This design was run with a modified .lib file in place of the original IHP SG13G2 PDK's. Gate delays, capacitances and power were changed (see the excerpt below), so these are not the results of the original IHP SG13G2. The PDK's .lef, .gds and wire RC files are unchanged.

File: src/rtl/vga_double_sched_pkg.sv
// Shared timing constants and sequencer state encoding for the
// TV sync generator, scan doubler and its line sequencer.
package vga_double_sched_pkg;

   typedef enum logic [1:0] {
      ST_IDLE,
      ST_ACQ,
      ST_LOCK
   } sched_state_t;

   localparam int VGA_LINE_LEN    = 896;
   localparam int VGA_HS_LEN      = 106;
   localparam int VGA_SCANIN_OFS  = 144;
   localparam int VGA_SCANOUT_OFS = 128;
   localparam int VGA_MISS_MAX    = 2;

   localparam int HCNT_W = 10;
   localparam int MISS_W = 4;

endpackage

File: src/rtl/vga_double_sched.sv
// Scan doubler sequencer: locks to TV line start, runs two VGA
// lines per TV line and issues page-swap / scan strobes and hsync.
module vga_double_sched
   import vga_double_sched_pkg::*;
#(
   parameter int LINE_LEN    = VGA_LINE_LEN,
   parameter int HS_LEN      = VGA_HS_LEN,
   parameter int SCANIN_OFS  = VGA_SCANIN_OFS,
   parameter int SCANOUT_OFS = VGA_SCANOUT_OFS,
   parameter int MISS_MAX    = VGA_MISS_MAX
) (
   input  logic clk,
   input  logic rst,
   input  logic line_start,
   output logic page_swap,
   output logic scanin_start,
   output logic scanout_start,
   output logic vga_hsync,
   output logic half,
   output logic locked
);

   if (SCANOUT_OFS <= 0) begin : g_err_so_zero
      $error("SCANOUT_OFS must be greater than 0");
   end
   if (SCANIN_OFS >= LINE_LEN) begin : g_err_si
      $error("SCANIN_OFS must be below LINE_LEN");
   end
   if (SCANOUT_OFS >= LINE_LEN) begin : g_err_so
      $error("SCANOUT_OFS must be below LINE_LEN");
   end
   if (HS_LEN >= LINE_LEN) begin : g_err_hs
      $error("HS_LEN must be below LINE_LEN");
   end
   if (LINE_LEN > 1024 || LINE_LEN < 2) begin : g_err_len
      $error("LINE_LEN must be in 2..1024");
   end
   if (MISS_MAX >= (1 << MISS_W)) begin : g_err_miss
      $error("MISS_MAX too large for miss counter");
   end

   localparam logic [HCNT_W-1:0] LAST = HCNT_W'(LINE_LEN - 1);
   localparam logic [HCNT_W-1:0] SI   = HCNT_W'(SCANIN_OFS);
   localparam logic [HCNT_W-1:0] SO   = HCNT_W'(SCANOUT_OFS);
   localparam logic [HCNT_W-1:0] HS   = HCNT_W'(HS_LEN);
   localparam logic [MISS_W-1:0] MMAX = MISS_W'(MISS_MAX);

   sched_state_t      state, state_n;
   logic [HCNT_W-1:0] hcnt, hcnt_n;
   logic              half_q, half_n;
   logic [MISS_W-1:0] miss, miss_n;
   logic              armed;
   logic              ls, wrap, in_phase, run_n;

   // armed masks a pulse coinciding with the reset release edge
   assign ls       = line_start & armed;
   assign wrap     = (hcnt == LAST);
   assign in_phase = wrap & half_q;
   assign run_n    = (state_n != ST_IDLE);

   always_comb begin
      state_n = state;
      hcnt_n  = hcnt;
      half_n  = half_q;
      miss_n  = miss;
      if (state != ST_IDLE) begin
         hcnt_n = wrap ? '0 : hcnt + 1'b1;
         half_n = wrap ? ~half_q : half_q;
      end
      if (ls) begin
         hcnt_n  = '0;
         half_n  = 1'b0;
         miss_n  = '0;
         state_n = (state != ST_IDLE && in_phase) ? ST_LOCK : ST_ACQ;
      end else if (state == ST_LOCK && in_phase) begin
         // MISS_MAX missing pulses are tolerated; the next one drops lock
         if (miss == MMAX) begin
            state_n = ST_ACQ;
            miss_n  = '0;
         end else begin
            miss_n = miss + 1'b1;
         end
      end
   end

   always_ff @(posedge clk or posedge rst) begin
      if (rst) begin
         state         <= ST_IDLE;
         hcnt          <= '0;
         half_q        <= 1'b0;
         miss          <= '0;
         armed         <= 1'b0;
         page_swap     <= 1'b0;
         scanin_start  <= 1'b0;
         scanout_start <= 1'b0;
         vga_hsync     <= 1'b0;
         half          <= 1'b0;
         locked        <= 1'b0;
      end else begin
         state         <= state_n;
         hcnt          <= hcnt_n;
         half_q        <= half_n;
         miss          <= miss_n;
         armed         <= 1'b1;
         page_swap     <= run_n && hcnt_n == '0 && !half_n;
         scanin_start  <= run_n && hcnt_n == SI && !half_n;
         scanout_start <= run_n && hcnt_n == SO;
         vga_hsync     <= run_n && hcnt_n < HS;
         half          <= run_n && half_n;
         locked        <= (state_n == ST_LOCK);
      end
   end

endmodule

File: config.mk
export PLATFORM = ihp-sg13g2
export DESIGN_NAME = vga_double_sched
export DESIGN_NICKNAME = d
export VERILOG_FILES = /design/src/rtl/vga_double_sched_pkg.sv /design/src/rtl/vga_double_sched.sv
export SDC_FILE = /design/constraint.sdc
export NUM_CORES = 1
export LEC_CHECK = 0
export ABC_AREA = 1
export BUFFER_PORTS_ARGS = -buffer_cell sg13g2_buf_2
export CELL_PAD_IN_SITES_DETAIL_PLACEMENT = 0
export CELL_PAD_IN_SITES_GLOBAL_PLACEMENT = 1
export CORE_AREA = 18 18 88 91
export CTS_BUF_LIST = sg13g2_buf_16
export CTS_CLUSTER_SIZE = 4
export DETAILED_ROUTE_END_ITERATION = 7
export DIE_AREA = 0 0 106 109
export LIB_FILES = /design/modified/sg13g2_stdcell_typ_1p20V_25C.lib
export PLACE_DENSITY = 0.78
export SLEW_MARGIN = 30
export SYNTH_ARGS = -nofsm -noshare
export SYNTH_HDL_FRONTEND = slang
export SYNTH_SLANG_ARGS = --single-unit
export TNS_END_PERCENT = 30
File: constraint.sdc
create_clock -name clk -period 1.45 [get_ports clk]
set_input_delay 0.3625 -clock clk [delete_from_list [all_inputs] [get_ports clk]]
set_output_delay 0.3625 -clock clk [all_outputs]
set_load 0.005 [all_outputs]
File: ihp-sg13g2_excerpts/config.mk
# Some lines of ihp-sg13g2/config.mk
# The design's config.mk overrides what is set with ?=.
export DONT_USE_CELLS += \
sg13g2_lgcp_1 \
sg13g2_sighold \
sg13g2_slgcp_1 \
sg13g2_dfrbp_2
export MIN_ROUTING_LAYER    ?= Metal2
export MAX_ROUTING_LAYER    ?= Metal5
File: ihp-sg13g2_excerpts/tech.lef
# Some lines of ihp-sg13g2/lef/sg13g2_tech.lef
LAYER Metal1
  TYPE ROUTING ;
  DIRECTION HORIZONTAL ;
  PITCH 0.42 ;
  WIDTH 0.16 ;
END Metal1
LAYER Metal2
  TYPE ROUTING ;
  DIRECTION VERTICAL ;
  PITCH 0.48 ;
  WIDTH 0.20 ;
END Metal2
LAYER Metal3
  TYPE ROUTING ;
  DIRECTION HORIZONTAL ;
  PITCH 0.42 ;
  WIDTH 0.20 ;
END Metal3
LAYER Metal4
  TYPE ROUTING ;
  DIRECTION VERTICAL ;
  PITCH 0.48 ;
  WIDTH 0.20 ;
END Metal4
LAYER Metal5
  TYPE ROUTING ;
  DIRECTION HORIZONTAL ;
  PITCH 0.42 ;
  WIDTH 0.20 ;
END Metal5
# Some lines of ihp-sg13g2/lef/sg13g2_stdcell.lef
SITE CoreSite
  CLASS CORE ;
  SIZE 0.48 BY 3.78 ;
END CoreSite
File: ihp-sg13g2_excerpts/setRC.tcl
# Some lines of ihp-sg13g2/setRC.tcl
# kohm/um and pF/um, for estimates until the routed wires are extracted.
set_layer_rc -layer Metal2 -resistance 2.53519E-03 -capacitance 1.69121E-04
set_layer_rc -layer Metal3 -resistance 1.54329E-03 -capacitance 1.82832E-04
set_layer_rc -layer Metal4 -resistance 6.31424E-04 -capacitance 1.66454E-04
set_layer_rc -layer Metal5 -resistance 6.84051E-04 -capacitance 8.57431E-05
set_wire_rc -signal -resistance 2.07259E-03 -capacitance 1.73072E-04
set_wire_rc -clock -resistance 2.48603E-03 -capacitance 1.44812E-04
File: ihp-sg13g2_excerpts/modified/cells.lib
/* Modified .lib (not the original IHP SG13G2 values) */
/* Excerpt of the modified library that the flow read. It holds, for a selection of cell families,
   the type with the most instances after synthesis of run 1. Some cells of the worst setup path
   after synthesis of run 1 are included. Some of that path's arcs have their delay table, with only
   the index points near the path's slews and loads. Further tables are examples, with their first
   few index points only. Everything else is left out. */
/* /design/modified/sg13g2_stdcell_typ_1p20V_25C.lib (modified) */
library (sg13g2_stdcell_typ_1p20V_25C) {
  delay_model : table_lookup;
  capacitive_load_unit (1,pf);
  leakage_power_unit : "1pW";
  time_unit : "1ns";
  voltage_unit : "1V";
  nom_voltage : 1.2;
  power_lut_template (POWER_7x7ds1) {
    variable_1 : input_transition_time;
    variable_2 : total_output_net_capacitance;
  }
  lu_table_template (TIMING_DELAY_7x7ds1) {
    variable_1 : input_net_transition;
    variable_2 : total_output_net_capacitance;
  }
  power_lut_template (passive_POWER_7x1ds1) {
    variable_1 : input_transition_time;
  }
  cell (sg13g2_a21oi_1) {
    area : 9.072;
    cell_leakage_power : 176.295;
    pin (Y) {
      direction : "output";
      function : "!((A1*A2)+B1)";
      timing () {
        related_pin : "A1";
        timing_sense : negative_unate;
        timing_type : combinational;
        cell_rise (TIMING_DELAY_7x7ds1) {
          index_1 ("0.0186, 0.0966, 0.174");
          index_2 ("0.001, 0.0234, 0.039");
          values ( \
            "0.0586378, 0.223379, 0.33592", \
            "0.0908097, 0.263952, 0.377024", \
            "0.108421, 0.298065, 0.412575" \
          );
        }
      }
    }
    pin (A1) {
      direction : "input";
      capacitance : 0.00328517;
    }
    pin (A2) {
      direction : "input";
      capacitance : 0.00332394;
    }
    pin (B1) {
      direction : "input";
      capacitance : 0.00313734;
    }
  }
  cell (sg13g2_and2_1) {
    area : 9.072;
    cell_leakage_power : 176.141;
    pin (X) {
      direction : "output";
      function : "(A*B)";
      timing () {
        related_pin : "A";
        timing_sense : positive_unate;
        timing_type : combinational;
        cell_rise (TIMING_DELAY_7x7ds1) {
          index_1 ("0.0186, 0.0966");
          index_2 ("0.001, 0.0234");
          values ( \
            "0.0696124, 0.141836", \
            "0.103412, 0.176657" \
          );
        }
      }
    }
    pin (A) {
      direction : "input";
      capacitance : 0.00264426;
    }
    pin (B) {
      direction : "input";
      capacitance : 0.00263756;
    }
  }
  cell (sg13g2_dfrbpq_1) {
    area : 48.9888;
    cell_leakage_power : 1087.4;
    pin (Q) {
      direction : "output";
      function : "IQ";
      timing () {
        related_pin : "CLK";
        timing_sense : non_unate;
        timing_type : rising_edge;
        cell_rise (TIMING_DELAY_7x7ds1) {
          index_1 ("0.0186, 0.0966");
          index_2 ("0.001, 0.0234");
          values ( \
            "0.19539, 0.276945", \
            "0.242354, 0.324627" \
          );
        }
      }
    }
    pin (CLK) {
      direction : "input";
      capacitance : 0.00254811;
      internal_power () {
        rise_power (passive_POWER_7x1ds1) {
          index_1 ("0.0186, 0.0966");
          values ( \
            "0.015576, 0.0150313" \
          );
        }
      }
    }
    pin (D) {
      direction : "input";
      capacitance : 0.00130605;
    }
    pin (RESET_B) {
      direction : "input";
      capacitance : 0.00467973;
    }
    ff (IQ,IQN) {
      clear : "RESET_B'";
      clocked_on : "CLK";
      next_state : "D";
    }
  }
  cell (sg13g2_inv_1) {
    area : 5.4432;
    cell_leakage_power : 80.0141;
    pin (Y) {
      direction : "output";
      function : "!(A)";
      timing () {
        related_pin : "A";
        timing_sense : negative_unate;
        timing_type : combinational;
        cell_rise (TIMING_DELAY_7x7ds1) {
          index_1 ("0.0186, 0.0966");
          index_2 ("0.001, 0.0234");
          values ( \
            "0.0203591, 0.0840479", \
            "0.0394351, 0.126105" \
          );
        }
      }
      internal_power () {
        related_pin : "A";
        rise_power (POWER_7x7ds1) {
          index_1 ("0.0186, 0.0966");
          index_2 ("0.001, 0.0234");
          values ( \
            "0.00144245, 0.0018549", \
            "0.00144202, 0.00162531" \
          );
        }
      }
    }
    pin (A) {
      direction : "input";
      capacitance : 0.00217926;
    }
  }
  cell (sg13g2_nand2_1) {
    area : 7.2576;
    cell_leakage_power : 144.617;
    pin (Y) {
      direction : "output";
      function : "!(A*B)";
      timing () {
        related_pin : "A";
        timing_sense : negative_unate;
        timing_type : combinational;
        cell_fall (TIMING_DELAY_7x7ds1) {
          index_1 ("0.0186, 0.0966, 0.174");
          index_2 ("0.001, 0.0234");
          values ( \
            "0.0431135, 0.177523", \
            "0.0756916, 0.236807", \
            "0.094055, 0.287713" \
          );
        }
      }
      internal_power () {
        related_pin : "B";
        rise_power (POWER_7x7ds1) {
          index_1 ("0.0186, 0.0966");
          index_2 ("0.001, 0.0234");
          values ( \
            "0.0015537, 0.00167122", \
            "0.00143219, 0.00156279" \
          );
        }
      }
    }
    pin (A) {
      direction : "input";
      capacitance : 0.00213559;
    }
    pin (B) {
      direction : "input";
      capacitance : 0.00220381;
    }
  }
  cell (sg13g2_nand3_1) {
    area : 9.072;
    pin (Y) {
      direction : "output";
      function : "!(A*B*C)";
      timing () {
        related_pin : "C";
        timing_sense : negative_unate;
        timing_type : combinational;
        cell_fall (TIMING_DELAY_7x7ds1) {
          index_1 ("0.0186, 0.0966, 0.174");
          index_2 ("0.001, 0.0234, 0.039");
          values ( \
            "0.0817261, 0.275294, 0.408183", \
            "0.118537, 0.319981, 0.453583", \
            "0.142841, 0.357762, 0.493124" \
          );
        }
      }
    }
    pin (A) {
      direction : "input";
      capacitance : 0.00213103;
    }
    pin (B) {
      direction : "input";
      capacitance : 0.00222702;
    }
    pin (C) {
      direction : "input";
      capacitance : 0.00220459;
    }
  }
  cell (sg13g2_nand3b_1) {
    area : 12.7008;
    pin (Y) {
      direction : "output";
      function : "!(!A_N*B*C)";
      timing () {
        related_pin : "B";
        timing_sense : negative_unate;
        timing_type : combinational;
        cell_rise (TIMING_DELAY_7x7ds1) {
          index_1 ("0.0186, 0.0966, 0.174, 0.3294");
          index_2 ("0.001, 0.0234, 0.039");
          values ( \
            "0.0417223, 0.133341, 0.195431", \
            "0.0815632, 0.195354, 0.259102", \
            "0.103372, 0.245266, 0.315492", \
            "0.132275, 0.324098, 0.411472" \
          );
        }
      }
    }
    pin (A_N) {
      direction : "input";
      capacitance : 0.00164469;
    }
    pin (B) {
      direction : "input";
      capacitance : 0.00220009;
    }
    pin (C) {
      direction : "input";
      capacitance : 0.00221248;
    }
  }
  cell (sg13g2_nor2_1) {
    area : 7.2576;
    cell_leakage_power : 140.141;
    pin (Y) {
      direction : "output";
      function : "!(A+B)";
      timing () {
        related_pin : "A";
        timing_sense : negative_unate;
        timing_type : combinational;
        cell_rise (TIMING_DELAY_7x7ds1) {
          index_1 ("0.0186, 0.0966, 0.174");
          index_2 ("0.001, 0.0234, 0.039");
          values ( \
            "0.0616634, 0.254188, 0.386163", \
            "0.0964476, 0.299939, 0.432358", \
            "0.115348, 0.339858, 0.473966" \
          );
        }
      }
      timing () {
        related_pin : "B";
        timing_sense : negative_unate;
        timing_type : combinational;
        cell_rise (TIMING_DELAY_7x7ds1) {
          index_1 ("0.0186, 0.0966, 0.174");
          index_2 ("0.001, 0.0234");
          values ( \
            "0.0521022, 0.246789", \
            "0.0857279, 0.298686", \
            "0.103891, 0.34758" \
          );
        }
      }
    }
    pin (A) {
      direction : "input";
      capacitance : 0.00240214;
    }
    pin (B) {
      direction : "input";
      capacitance : 0.00230606;
    }
  }
  cell (sg13g2_nor2_2) {
    area : 10.8864;
    pin (Y) {
      direction : "output";
      function : "!(A+B)";
      timing () {
        related_pin : "A";
        timing_sense : negative_unate;
        timing_type : combinational;
        cell_rise (TIMING_DELAY_7x7ds1) {
          index_1 ("0.0186, 0.0966, 0.174, 0.3294");
          index_2 ("0.001, 0.0234");
          values ( \
            "0.0579101, 0.156118", \
            "0.0922103, 0.20124", \
            "0.109648, 0.236273", \
            "0.130303, 0.29177" \
          );
        }
      }
    }
    pin (A) {
      direction : "input";
      capacitance : 0.00458462;
    }
    pin (B) {
      direction : "input";
      capacitance : 0.00442741;
    }
  }
  cell (sg13g2_o21ai_1) {
    area : 9.072;
    cell_leakage_power : 193.759;
    pin (Y) {
      direction : "output";
      function : "!((A1+A2)*B1)";
      timing () {
        related_pin : "A1";
        timing_sense : negative_unate;
        timing_type : combinational;
        cell_rise (TIMING_DELAY_7x7ds1) {
          index_1 ("0.0186, 0.0966");
          index_2 ("0.001, 0.0234");
          values ( \
            "0.0989254, 0.330968", \
            "0.141115, 0.378927" \
          );
        }
      }
    }
    pin (A1) {
      direction : "input";
      capacitance : 0.00360756;
    }
    pin (A2) {
      direction : "input";
      capacitance : 0.00357444;
    }
    pin (B1) {
      direction : "input";
      capacitance : 0.0034343;
    }
  }
  cell (sg13g2_tiehi) {
    area : 7.2576;
    cell_leakage_power : 135.875;
    pin (L_HI) {
      direction : "output";
      function : "1";
    }
  }
}
The following results are with the modified .lib, not the original.
# Use of the excerpt's cells after synthesis of run 1
synth_cells_by_type:
  columns: ["cell_type", "n", "area_um2"]
  rows:
  - ["inv_1", 29, 157.9]
  - ["dfrbpq_1", 24, 1175.7]
  - ["nand2_1", 20, 145.2]
  - ["nand3_1", 19, 172.4]
  - ["nor2_1", 15, 108.9]
  - ["and2_1", 6, 54.4]
  - ["a21oi_1", 5, 45.4]
  - ["nor2_2", 4, 43.5]
  - ["nand3b_1", 2, 25.4]
  - ["o21ai_1", 1, 9.1]
  - ["tiehi", 1, 7.3]
  - ["types not in the excerpt (8)", 22, 223.2]
  - ["total", 148, 2168.2]

# Worst setup path after synthesis of run 1, arc by arc
# No wires, ideal clock.
synth_path_start:
  path_type: "register -> register"
  launch_clock_arrival_ns: 0.0000
synth_arcs:
  columns: ["cell_type", "pins", "edge_in_out", "input_transition_ns", "fanout", "load_cap_pF", "cell_delay_ns"]
  rows:
  - ["dfrbpq_1", "CLK->Q", "rise->rise", 0.0000, 4, 0.0093, 0.2144]
  - ["nand3_1", "C->Y", "rise->fall", 0.0613, 2, 0.0068, 0.1528]
  - ["nor2_2", "A->Y", "fall->rise", 0.1176, 4, 0.0096, 0.1405]
  - ["nand3_1", "C->Y", "rise->fall", 0.1014, 3, 0.0075, 0.1788]
  - ["nand3b_1", "B->Y", "fall->rise", 0.1632, 3, 0.0091, 0.1505]
  - ["nand2_2", "A->Y", "rise->fall", 0.1166, 2, 0.0044, 0.0874]
  - ["nor2_1", "B->Y", "fall->rise", 0.0618, 1, 0.0022, 0.0814]
  - ["nand2_1", "A->Y", "rise->fall", 0.0670, 1, 0.0024, 0.0729]
  - ["nor2_1", "A->Y", "fall->rise", 0.0513, 1, 0.0013, 0.0788]
synth_capture:
  arrival_time_ns: 1.1575
  required_time_ns: 1.2854
  slack_ns: 0.1279

The following results are with the modified .lib, not the original.
==> results of run 1 <==
[power groups by stage]
stage                     sequential, mW  combinational, mW  clock (mW)
after global placement              1.33             0.0985           0
after detailed placement            1.33             0.0999           0
after floorplan                     1.33             0.0613           0
after global routing                1.32              0.118       0.753
after CTS                           1.32              0.103       0.724
final                               1.32              0.102       0.708
[layout make-up]
type                       count  share of cell area [%]
sequential                    24                    42.3
clock buffer                   5                    8.14
inverter                      29                    5.80
tie                            1                   0.261
multi-input combinational     94                    30.9
timing repair buffer          44                    12.6
[flip-flops by register name (all words and copies together) (netlist names)]
| register | flops |
|---|---|
| hcnt | 10 |
| locked | 1 |
| half_q | 1 |
| scanout_start | 1 |
| miss | 4 |
| vga_hsync | 1 |
| page_swap | 1 |
| state | 2 |
| scanin_start | 1 |
| half | 1 |
| armed | 1 |
[routing by layer]
| metal | wire length (µm) | GRT usage, % |
|---|---|---|
| Metal2 | 2090 | 13.3 |
| Metal3 | 1130 | 5.86 |
| Metal4 | 76 | 0 |
| Metal5 | 0 | 0 |
[synth_stat cells]
cell / n / area share (%)
nand4_1: 1 / 0.50
nor2_2: 4 / 2.0
nor2_1: 15 / 5.0
tiehi: 1 / 0.33
nand3_1: 19 / 7.9
nand2b_1: 9 / 3.8
nand2_2: 5 / 2.5
o21ai_1: 1 / 0.42
and2_1: 6 / 2.5
nor3_2: 1 / 0.75
nand3b_1: 2 / 1.2
nor3_1: 3 / 1.3
nand2_1: 20 / 6.7
a21oi_1: 5 / 2.1
inv_1: 29 / 7.3
nor2b_1: 1 / 0.42
nor4_1: 1 / 0.50
dfrbpq_1: 24 / 54
and3_1: 1 / 0.59
[through the flow]
step / worst slack, ns / utilization [%] / hold WS [ns]
floorplan: 0.128 / - / 0.361
global placement: -0.171 / 49.7 / 0.386
detailed placement: -0.207 / 49.7 / 0.402
CTS: -0.210 / 54.8 / 0.419
global route: -0.451 / 55.7 / 0.447
finish: -0.216 / 55.7 / 0.412
[critical path, delay by kind of cell (launching register included)]
kind	cells	cell delay, ns
and+or+nand+nor	8	1.24
DFF	1	0.25
[worst paths after layout]
path / startpoint / endpoint / slack (ns)
min: miss[0]$_DFFE_PP0P_ / miss[0]$_DFFE_PP0P_ / 0.41
min in group asynchronous: rst / hcnt[2]$_DFF_PP0_ / 0.50
min reg2reg: miss[0]$_DFFE_PP0P_ / miss[0]$_DFFE_PP0P_ / 0.41
max: hcnt[0]$_DFF_PP0_ / vga_hsync$_DFF_PP0_ / -0.22
max in group asynchronous: rst / miss[0]$_DFFE_PP0P_ / 0.52
max reg2reg: hcnt[0]$_DFF_PP0_ / vga_hsync$_DFF_PP0_ / -0.22
[cells by family after synthesis]
logic type | share of synthesized area (%)
other | 0.335
AND/OR/NAND/NOR | 35.6
flip-flops | 54.2
AO/OA/AOI/OAI | 2.51
buffers and inverters | 7.28
[what timing repair did]
item | CTS | global route
endpoints found under the setup margin | 7 | 17
pin swaps | 6 | 13
resized for setup | 2 | 9
setup buffers | 3 | 2
==> out/qor.log, run 1 <==
qor: floorplanning.die_area 0.0116 mm²
qor: drt.detailedRoute.firstPassIterationCount 4
qor: setup_path.cp.required 1.55 ns
qor: flow_run.cap_viol_max_count 0
qor: clocking.cts_hold_buffers 0
qor: sta.number_of_max_fanout_violations_in_the_final_report 0
qor: final_layout.multi_input_area 860 µm²
qor: sta.rsz0062_at_grt yes
qor: power.power.share.switching 11.3%
qor: run_status.outcome finished with violations
qor: clocking.clock_tree.root_cell buf_16
qor: sta.final-hold-violation-count 0
qor: hold_path.worstHoldPathCells 2
qor: final_layout.layout.cells.most_common_list 34 x buf_1, 27 x inv_1, 23 x dfrbpq_1
qor: power.comb_power_share 4.8%
qor: drt.dr_total_vias 976
qor: power.sequential_power_share 61.9%
qor: final_layout.fill_cell_count 290
qor: drt.routed_via_density 4.95
qor: global_route.maximum_number_of_pins_on_one_net_before_global_route_repair 9
qor: logic_synthesis.synth_seq_area_share 54.2%
qor: clocking.cts.sink_count 24
qor: floorplanning.initial_utilization 43.4%
qor: power.power_switching 239 µW
qor: clocking.cts-root-to-sink-buffers 2
qor: logic_synthesis.syn-cell-area 0.00217 mm²
qor: floorplanning.n_tap_cell 0
qor: sta.clock_skew 0.00170 ns
qor: power.p_total 2.13 mW
qor: placed_design.io_buffer_count 8
qor: power.pwr_density_cell 764 mW/mm²
qor: setup_path.crit_path_max_fanout 4
qor: setup_path.critical-path-top-cell-by-count nand3_1
qor: power.worst_supply_voltage_drop_on_vdd 8.76 mV
qor: drt.totalWireLength 3300 µm
qor: drt.detail-route-antenna-nets 0
qor: logic_synthesis.postSynthCellCount 148
qor: floorplanning.design.portCount 9
qor: drt.detailed_route_drc_error_count 0
qor: power.power.leakage 333 nW
qor: logic_synthesis.avgSynthCellArea 14.7 µm²
qor: clocking.h-tree-depth 2
qor: global_route.grt_pass1_wl 5720 µm
qor: global_route.track_usage 4.59%
qor: floorplanning.chip_height 109 µm
qor: sta.final-max-slew-violation-count 0
qor: placed_design.hpwl 2610 µm
qor: setup_path.critical_path_class flip-flop to flip-flop
qor: global_route.antenna_violations_before_repair 0
qor: final_layout.syn2layout_area_growth 28.5%
qor: sta.clock.fmax 0.600 GHz
qor: sta.post-route-worst-setup-slack -0.216 ns
qor: setup_path.worst_ep_arrival_time 1.77 ns
qor: final_layout.mostFrequentLayoutCell buf_1
qor: final_layout.final_cell_area 0.00279 mm²
qor: setup_path.maximum_cell_stage_delay_along_the_critical_path 0.25 ns
qor: logic_synthesis.yosys_warnings 1
qor: clocking.worst_setup_hold_path_clk_slew 0.04 ns
qor: floorplanning.core-area 0.00500 mm²
qor: sta.worst_case_headroom_to_the_max_slew_limit 89.5%
qor: power.power.share.clock 33.3%
qor: final_layout.final_cell_count_no_fill 197
qor: sta.min_period_over_period 115%
qor: setup_path.r2r.worst_path.cells 8
qor: clocking.cts-buffers-inserted 5
qor: floorplanning.die_w 106 µm
qor: final_layout.sequential_cell_area 0.00118 mm²
qor: setup_path.ordered_cell_list_for_the_critical_path nand2_2 > nor2_2 > nand3_1 > nor2_2 > nand3_1 > nand3_1 > nand3_1 > nor2_1
qor: sta.finalCriticalPeriod 1.67 ns
qor: global_route.first_global_vias 976
qor: logic_synthesis.syn-num-nets 151
qor: placed_design.finalWeightedCongestion 0.467
qor: drt.wl_per_cell 16.8 µm
qor: hold_path.hp-class flip-flop to flip-flop
qor: final_layout.diodes 0
qor: logic_synthesis.ys_types 19
qor: clocking.tritoncts done
qor: drt.drt_iter0_markers 28
qor: final_layout.drive_above_1_share 18.3%
qor: floorplanning.fp-row-count 19
qor: global_route.gr_overflow_total 0
qor: final_layout.layout_nets 202
qor: power.internal-power 1.89 mW
qor: placed_design.detailed_place.area 0.00248 mm²
qor: placed_design.place_inst 187
qor: sta.worstMarginPinSlew 0.263 ns
qor: clocking.clock_network_latency_to_the_later_pin_of_the_worst_skew_pair 0.27 ns
qor: sta.finalSetupTns -1.26 ns
qor: sta.final-setup-viol-count 10
qor: run_status.failed_checks negative setup slack
qor: logic_synthesis.number_of_flip_flops_and_latches_in_the_synthesized_netlist 24
qor: setup_path.critPathLaunchType flip-flop
qor: setup_path.timing.critical_path.to_type flip-flop
qor: setup_path.slowest_stage dfrbpq_2
Power figures use the tool's default switching activity.
==> inputs of run 2 (changes only) <==
--- a/config.mk
+++ b/config.mk
@@ -8,12 +8,12 @@
 export ABC_AREA = 1
 export BUFFER_PORTS_ARGS = -buffer_cell sg13g2_buf_2
 export CELL_PAD_IN_SITES_DETAIL_PLACEMENT = 0
-export CELL_PAD_IN_SITES_GLOBAL_PLACEMENT = 1
-export CORE_AREA = 18 18 88 91
+export CELL_PAD_IN_SITES_GLOBAL_PLACEMENT = 2
+export CORE_AREA = 18 18 95 98
 export CTS_BUF_LIST = sg13g2_buf_16
 export CTS_CLUSTER_SIZE = 4
 export DETAILED_ROUTE_END_ITERATION = 7
-export DIE_AREA = 0 0 106 109
+export DIE_AREA = 0 0 113 116
 export LIB_FILES = /design/modified/sg13g2_stdcell_typ_1p20V_25C.lib
 export PLACE_DENSITY = 0.78
 export SLEW_MARGIN = 30
The following results are with the modified .lib, not the original.
==> run 2 against run 1 <==
The run still ends with negative setup slack unresolved; worst hold slack worse by 0.0048 ns; maximum frequency up 2.2%; critical endpoint is now page_swap$_DFF_PP0_; non-clock buffer count shrank 3; first-iteration DRC count up 130%; via count up 3.5%; flip-flop and latch count did not move; wire length is 4.9% higher; combinational power is 8% higher; critical path depth is 1 higher; sequential share of layout area is 0.22 points higher; register-to-register slack better by 0.04 ns; design area shrank 0.52%.
==> out/qor.log, run 2 (synthesis results as in run 1) <==
qor: global_route.track_usage 4.20% [-0.39 points]
qor: setup_path.critical-path-top-cell-by-count nand3_1
qor: floorplanning.fp-row-count 20 [+1]
qor: floorplanning.die_area 0.0131 mm² [+13%]
qor: global_route.maximum_number_of_pins_on_one_net_before_global_route_repair 9 [unchanged]
qor: setup_path.critPathLaunchType flip-flop
qor: power.pwr_density_cell 769 mW/mm² [+0.68%]
qor: flow_run.cap_viol_max_count 0 [unchanged]
qor: setup_path.maximum_cell_stage_delay_along_the_critical_path 0.23 ns [-0.02 ns]
qor: setup_path.timing.critical_path.to_type flip-flop
qor: sta.final-hold-violation-count 0 [unchanged]
qor: clocking.cts-root-to-sink-buffers 2 [unchanged]
qor: setup_path.worst_ep_arrival_time 1.75 ns [-0.02 ns]
qor: drt.dr_total_vias 1010 [+3.5%]
qor: placed_design.io_buffer_count 8 [unchanged]
qor: hold_path.worstHoldPathCells 2 [unchanged]
qor: final_layout.largest_reg_flops 10 [unchanged]
qor: setup_path.r2r.worst_path.cells 9 [+1]
qor: run_status.failed_checks negative setup slack
qor: global_route.first_global_vias 1061 [+8.7%]
qor: floorplanning.design.portCount 9 [unchanged]
qor: clocking.clock_tree.root_cell buf_16
qor: global_route.grt_pass1_wl 6140 µm [+7.3%]
qor: drt.totalWireLength 3460 µm [+4.9%]
qor: clocking.clock_network_latency_to_the_later_pin_of_the_worst_skew_pair 0.27 ns [about the same]
qor: drt.drt_iter0_markers 63 [+130%]
qor: global_route.antenna_violations_before_repair 0 [unchanged]
qor: clocking.worst_setup_hold_path_clk_slew 0.04 ns [about the same]
qor: setup_path.ordered_cell_list_for_the_critical_path nand2_2 > nor2_2 > nand3_1 > nor2_2 > nand2_1 > nand2_1 > nand3_1 > nand3_1 > nor2_1
qor: final_layout.mostFrequentLayoutCell buf_1
qor: final_layout.finalCoreUtilization 48.0% [-7.7 points]
qor: setup_path.r2r_start hcnt[2]$_DFF_PP0_
qor: clocking.tritoncts done
qor: floorplanning.initial_utilization 37.6% [-5.8 points]
qor: final_layout.max_flop_register hcnt
qor: sta.worstMarginPinSlew 0.294 ns [+0.0309 ns]
qor: final_layout.fill_cell_count 358 [+23%]
qor: drt.routed_via_density 5.21 [+5.1%]
qor: power.power.leakage 445 nW [+34%]
qor: hold_path.hp-class flip-flop to flip-flop
qor: drt.detail-route-antenna-nets 0 [unchanged]
qor: final_layout.reg.largest.list hcnt (10), miss (4), state (2)
qor: clocking.cts.sink_count 24 [unchanged]
qor: floorplanning.core-area 0.00577 mm² [+15%]
qor: sta.clock.fmax 0.613 GHz [+2.2%]
qor: clocking.h-tree-depth 2 [unchanged]
qor: setup_path.worst_setup_path_startpoint hcnt[2]$_DFF_PP0_
qor: setup_path.critical_path.reg2reg.endpoint page_swap$_DFF_PP0_
qor: setup_path.cp_top_family simple AND/OR/NAND/NOR gates
qor: sta.final-setup-viol-count 8 [-2]
qor: sta.final.hold.worst_slack 0.408 ns [-0.00478 ns]
qor: setup_path.slowest_stage dfrbpq_1
qor: setup_path.cp.required 1.57 ns [+0.02 ns]
qor: final_layout.syn2layout_area_growth 27.8%
qor: sta.finalCriticalPeriod 1.63 ns [-0.0356 ns]
qor: setup_path.worst-r2r-setup-slack -0.18 ns [+0.04 ns]
qor: power.worst_supply_voltage_drop_on_vdd 6.93 mV [-21%]
qor: drt.detailed_route_drc_error_count 0 [unchanged]
qor: clocking.cts_hold_buffers 0 [unchanged]
qor: final_layout.drive_above_1_share 18.0% [-0.23 points]
qor: setup_path.crit_buf_inv 0 [unchanged]
qor: setup_path.path_depth 9 [+1]
qor: sta.worst_case_headroom_to_the_max_slew_limit 88.3% [-1.2 points]
qor: sta.post-route-worst-setup-slack -0.181 ns [+0.0356 ns]
qor: drt.detailedRoute.firstPassIterationCount 4 [unchanged]
qor: setup_path.timing.critical_path.to page_swap$_DFF_PP0_
qor: final_layout.layout_nets 199 [-1.5%]
qor: clocking.cts-buffers-inserted 5 [unchanged]
qor: placed_design.hpwl 2780 µm [+6.5%]
qor: floorplanning.die_w 113 µm [+6.6%]
qor: final_layout.diodes 0 [unchanged]
qor: drt.wl_per_cell 17.8 µm [+6.5%]
qor: sta.min_period_over_period 112% [-2.5 points]
qor: run_status.outcome finished with violations
qor: floorplanning.chip_height 116 µm [+6.4%]
qor: placed_design.finalWeightedCongestion 0.471 [+0.88%]
qor: sta.final-max-slew-violation-count 0 [unchanged]
qor: global_route.gr_overflow_total 0 [unchanged]
qor: setup_path.critical_path_class flip-flop to flip-flop
qor: sta.rsz0062_at_grt yes
qor: sta.number_of_max_fanout_violations_in_the_final_report 0 [unchanged]
qor: sta.clock_skew 0.00322 ns [+0.00152 ns]
qor: floorplanning.n_tap_cell 0 [unchanged]
qor: setup_path.crit_path_max_fanout 4 [unchanged]
qor: final_layout.layout.cells.most_common_list 30 x buf_1, 29 x inv_1, 23 x dfrbpq_1
qor: sta.finalSetupTns -0.913 ns [+0.346 ns]
run 2: changes by cell type in the layout (fill, tap and decap cells not counted), moves of 2 or more:
cell / before / now
buf_1: 34 / 30
nor2_1: 13 / 11
nor2_2: 6 / 8
inv_1: 27 / 29
nand2_2: 10 / 5
inv_2: 2 / 0
nand2_1: 15 / 20
run 2: layout make-up:
class / instances / area [µm²] / area share [%]
Timing Repair Buffer: 41 / 347 / 12.5
Inverter: 29 / 158 / 5.70
Sequential cell: 24 / 1180 / 42.5
Tie cell: 1 / 7.26 / 0.262
Multi-Input combinational cell: 94 / 855 / 30.8
Clock buffer: 5 / 227 / 8.19
run 2: timing repair:
item                                    4_1_cts  5_1_grt
gates resized for setup                       2        8
endpoints found under the setup margin        7       16
setup buffers                                 1        1
pin swaps                                     2       12
run 2: through the flow:
stage	instances	worst slack (ns)	instance area [µm²]	total power, mW
6_report	194	-0.181	2770	2.13
5_1_grt	194	-0.421	2770	2.18
4_1_cts	193	-0.177	2740	2.14
3_5_place_dp	187	-0.250	2500	1.43
3_3_place_gp	187	-0.218	2500	1.43
2_1_floorplan	148	0.128	2170	1.39
run 2: where the power goes:
group | switching, mW | total (mW) | internal (mW)
combinational | 0.0554 | 0.110 | 0.0543
clock | 0.174 | 0.704 | 0.529
sequential | 0.00891 | 1.32 | 1.31
total | 0.239 | 2.13 | 1.89
run 2: worst reg2reg max path, delay by kind of cell (launching register included):
family,cells,stage delay (ns)
and+or+nand+nor,9,1.26
DFF,1,0.23
run 2: how the worst min path moves through the flow:
stage | startpoint | endpoint
global placement | miss[0]$_DFFE_PP0P_ | miss[0]$_DFFE_PP0P_
global route | miss[0]$_DFFE_PP0P_ | miss[0]$_DFFE_PP0P_
detailed placement | miss[0]$_DFFE_PP0P_ | miss[0]$_DFFE_PP0P_
finish | miss[0]$_DFFE_PP0P_ | miss[0]$_DFFE_PP0P_
floorplan | miss[0]$_DFFE_PP0P_ | miss[0]$_DFFE_PP0P_
CTS | miss[0]$_DFFE_PP0P_ | miss[0]$_DFFE_PP0P_
run 2: routing by layer:
layer	wire length, µm	global-route usage, %
Metal2	2070	11.2
Metal3	1330	6.13
Metal4	60	0
Metal5	0	0
==> inputs of run 3 (changes only) <==
--- a/config.mk
+++ b/config.mk
@@ -15,7 +15,7 @@
 export DETAILED_ROUTE_END_ITERATION = 7
 export DIE_AREA = 0 0 113 116
 export LIB_FILES = /design/modified/sg13g2_stdcell_typ_1p20V_25C.lib
-export PLACE_DENSITY = 0.78
+export PLACE_DENSITY_LB_ADDON = 0.1
 export SLEW_MARGIN = 30
 export SYNTH_ARGS = -nofsm -noshare
 export SYNTH_HDL_FRONTEND = slang
==> constraint.sdc (replaced) <==
create_clock -name clk -period 1.45 [get_ports clk]
set_input_delay 0.3625 -clock clk [delete_from_list [all_inputs] [get_ports clk]]
set_output_delay 0.3625 -clock clk [all_outputs]
set_load 0.05 [all_outputs]
The following results are with the modified .lib, not the original.
==> run 3 against run 2 <==
The run still ends with negative setup slack unresolved; setup slack better by 0.034 ns; clock skew is 0.00082 ns lower; die area stayed put; clock power is 1% higher; register-to-register slack better by 0.03 ns; sequential share of layout area is 1.8 points lower; cell count is 6.7% higher; highest routed layer unchanged.
==> out/qor.log, run 3 (synthesis results as in run 1) <==
qor: drt.detailed_route_drc_error_count 0 [unchanged]
qor: clocking.cts.sink_count 24 [unchanged]
qor: final_layout.finalCoreUtilization 50.0% [+2.0 points]
qor: final_layout.sequential_cell_area 0.00118 mm² [-0.15%]
qor: global_route.maximum_number_of_pins_on_one_net_before_global_route_repair 9 [unchanged]
qor: drt.dr_total_vias 1045 [+3.5%]
qor: clocking.cts-buffers-inserted 5 [unchanged]
qor: drt.wl_per_cell 18.0 µm [+0.81%]
qor: sta.final-hold-violation-count 0 [unchanged]
qor: hold_path.hp-class flip-flop to flip-flop
qor: placed_design.dp_slack -0.277 ns [-0.0269 ns]
qor: setup_path.cp.required 1.59 ns [+0.02 ns]
qor: floorplanning.die_area 0.0131 mm² [unchanged]
qor: placed_design.io_buffer_count 8 [unchanged]
qor: global_route.grt_pass1_wl 6280 µm [+2.2%]
qor: floorplanning.fp-row-count 20 [unchanged]
qor: hold_path.holdPathEnd hcnt[0]$_DFF_PP0_
qor: final_layout.largest_reg_flops 10 [unchanged]
qor: setup_path.worst-r2r-setup-slack -0.15 ns [+0.03 ns]
qor: placed_design.hpwl 2890 µm [+4.1%]
qor: setup_path.crit_path_max_fanout 3 [-1]
qor: floorplanning.n_tap_cell 0 [unchanged]
qor: drt.drt_iter0_markers 45 [-29%]
qor: run_status.outcome finished with violations
qor: sta.finalCriticalPeriod 1.60 ns [-0.0337 ns]
qor: floorplanning.chip_height 116 µm [unchanged]
qor: final_layout.layout_nets 212 [+6.5%]
qor: floorplanning.die_w 113 µm [unchanged]
qor: final_layout.diodes 0 [unchanged]
qor: drt.detailedRoute.firstPassIterationCount 4 [unchanged]
qor: sta.worst_case_headroom_to_the_max_slew_limit 89.7% [+1.4 points]
qor: clocking.worst_setup_hold_path_clk_slew 0.04 ns [about the same]
qor: global_route.track_usage 4.46% [+0.26 points]
qor: final_layout.syn2layout_area_growth 33.1%
qor: sta.rsz0062_at_grt yes
qor: global_route.first_global_vias 1104 [+4.1%]
qor: final_layout.mostFrequentLayoutCell buf_1
qor: setup_path.critical_path.reg2reg.endpoint locked$_DFF_PP0_
qor: global_route.gr_overflow_total 0 [unchanged]
qor: hold_path.worstHoldPathCells 2 [unchanged]
qor: sta.clock.fmax 0.626 GHz [+2.1%]
qor: run_status.failed_checks negative setup slack
qor: sta.min_period_over_period 110% [-2.3 points]
qor: sta.final-max-slew-violation-count 0 [unchanged]
qor: clocking.cts-root-to-sink-buffers 2 [unchanged]
qor: flow_run.cap_viol_max_count 0 [unchanged]
qor: floorplanning.design.portCount 9 [unchanged]
qor: final_layout.max_flop_register hcnt
qor: final_layout.drive_above_1_share 19.3% [+1.3 points]
qor: clocking.cts_hold_buffers 0 [unchanged]
qor: setup_path.r2r.worst_path.cells 10 [+1]
qor: floorplanning.core-area 0.00577 mm² [unchanged]
qor: drt.detail-route-antenna-nets 0 [unchanged]
qor: final_layout.reg.largest.list hcnt (10), miss (4), state (2)
qor: setup_path.timing.critical_path.to_type flip-flop
qor: setup_path.worst_setup_path_startpoint hcnt[1]$_DFF_PP0_
qor: floorplanning.initial_utilization 37.6% [unchanged]
qor: final_layout.multi_input_area 894 µm² [+4.7%]
qor: power.pwr_density_cell 744 mW/mm² [-3.2%]
qor: sta.number_of_max_fanout_violations_in_the_final_report 0 [unchanged]
qor: final_layout.layout.cells.most_common_list 44 x buf_1, 29 x inv_1, 24 x dfrbpq_1
qor: power.power.leakage 427 nW [-4.2%]
qor: hold_path.min_from hcnt[0]$_DFF_PP0_
qor: clocking.clock_tree.root_cell buf_16
qor: final_layout.fill_cell_count 354 [-1.1%]
qor: setup_path.worst_ep_arrival_time 1.73 ns [-0.02 ns]
qor: setup_path.critical_path_class flip-flop to flip-flop
qor: placed_design.finalWeightedCongestion 0.452 [-4.1%]
qor: clocking.clock_network_latency_to_the_later_pin_of_the_worst_skew_pair 0.27 ns [about the same]
qor: setup_path.r2r_start hcnt[1]$_DFF_PP0_
qor: sta.final-setup-viol-count 10 [+2]
qor: setup_path.critPathLaunchType flip-flop
qor: clocking.h-tree-depth 2 [unchanged]
qor: drt.totalWireLength 3720 µm [+7.6%]
qor: global_route.antenna_violations_before_repair 0 [unchanged]
qor: drt.routed_via_density 5.05 [-3.0%]
qor: sta.clock_skew 0.00240 ns [-0.000815 ns]
qor: sta.post-route-worst-setup-slack -0.147 ns [+0.0337 ns]
qor: clocking.tritoncts done
qor: power.worst_supply_voltage_drop_on_vdd 6.03 mV [-13%]
qor: sta.worstMarginPinSlew 0.259 ns [-0.0354 ns]
-- run 3: cell count changes in the layout (fill, tap and decap cells not counted), sizes merged --
cell and delta:
buf +13
-- run 3: how the worst max path moves through the flow --
stage,end,slack [ns],cells past startpoint
CTS,scanin_start$_DFF_PP0_,-0.17,9
finish,locked$_DFF_PP0_,-0.15,10
global placement,scanin_start$_DFF_PP0_,-0.17,9
floorplan,page_swap$_DFF_PP0_,0.13,8
detailed placement,scanin_start$_DFF_PP0_,-0.28,9
global route,scanin_start$_DFF_PP0_,-0.36,9
-- run 3: cell type report --
class	instances	share of cell area, %
timing repair buffer	54	14.7
clock buffer	5	7.86
multi-input combinational	94	31.0
tie	1	0.251
inverter	29	5.47
sequential	24	40.7
-- run 3: per-layer routing --
| layer | up-vias | wire length [µm] | GRT usage [%] |
|---|---|---|---|
| Metal1 | 601 | - | - |
| Metal3 | 12 | 1500 | 6.52 |
| Metal5 | - | 0 | 0 |
| Metal4 | 0 | 72 | 0.176 |
| Metal2 | 432 | 2160 | 11.7 |
-- run 3: where the power goes --
part	internal, mW	switching, mW
logic	0.0513	0.0693
registers	1.31	0.00866
clock network	0.529	0.183
-- run 3: worst max-delay path, stage by stage, from the launching register on --
cell      delay (ns)
dfrbpq_1        0.24
nand2_2         0.10
nor2_2          0.11
buf_1           0.16
and2_1          0.10
nand3_1         0.12
buf_1           0.20
buf_1           0.16
a21oi_1         0.12
nand2b_1        0.13
inv_1           0.03
-- run 3: per-stage QoR --
stage | std cells | TNS, ns | power (mW) | hold WS [ns] | cell area [µm²]
3_5_place_dp | 193 | -0.909 | 1.45 | 0.463 | 2530
6_report | 207 | -0.943 | 2.15 | 0.475 | 2890
4_1_cts | 203 | -0.916 | 2.15 | 0.476 | 2830
5_1_grt | 207 | -3.63 | 2.20 | 0.508 | 2890
3_3_place_gp | 193 | -0.556 | 1.45 | 0.447 | 2530
2_1_floorplan | 148 | 0 | 1.40 | 0.361 | 2170
-- run 3: repair_timing --
item / CTS / global route
setup buffers: 5 / 4
pin swaps: 10 / 13
endpoints found under the setup margin: 7 / 18
gates resized for setup: 8 / 7
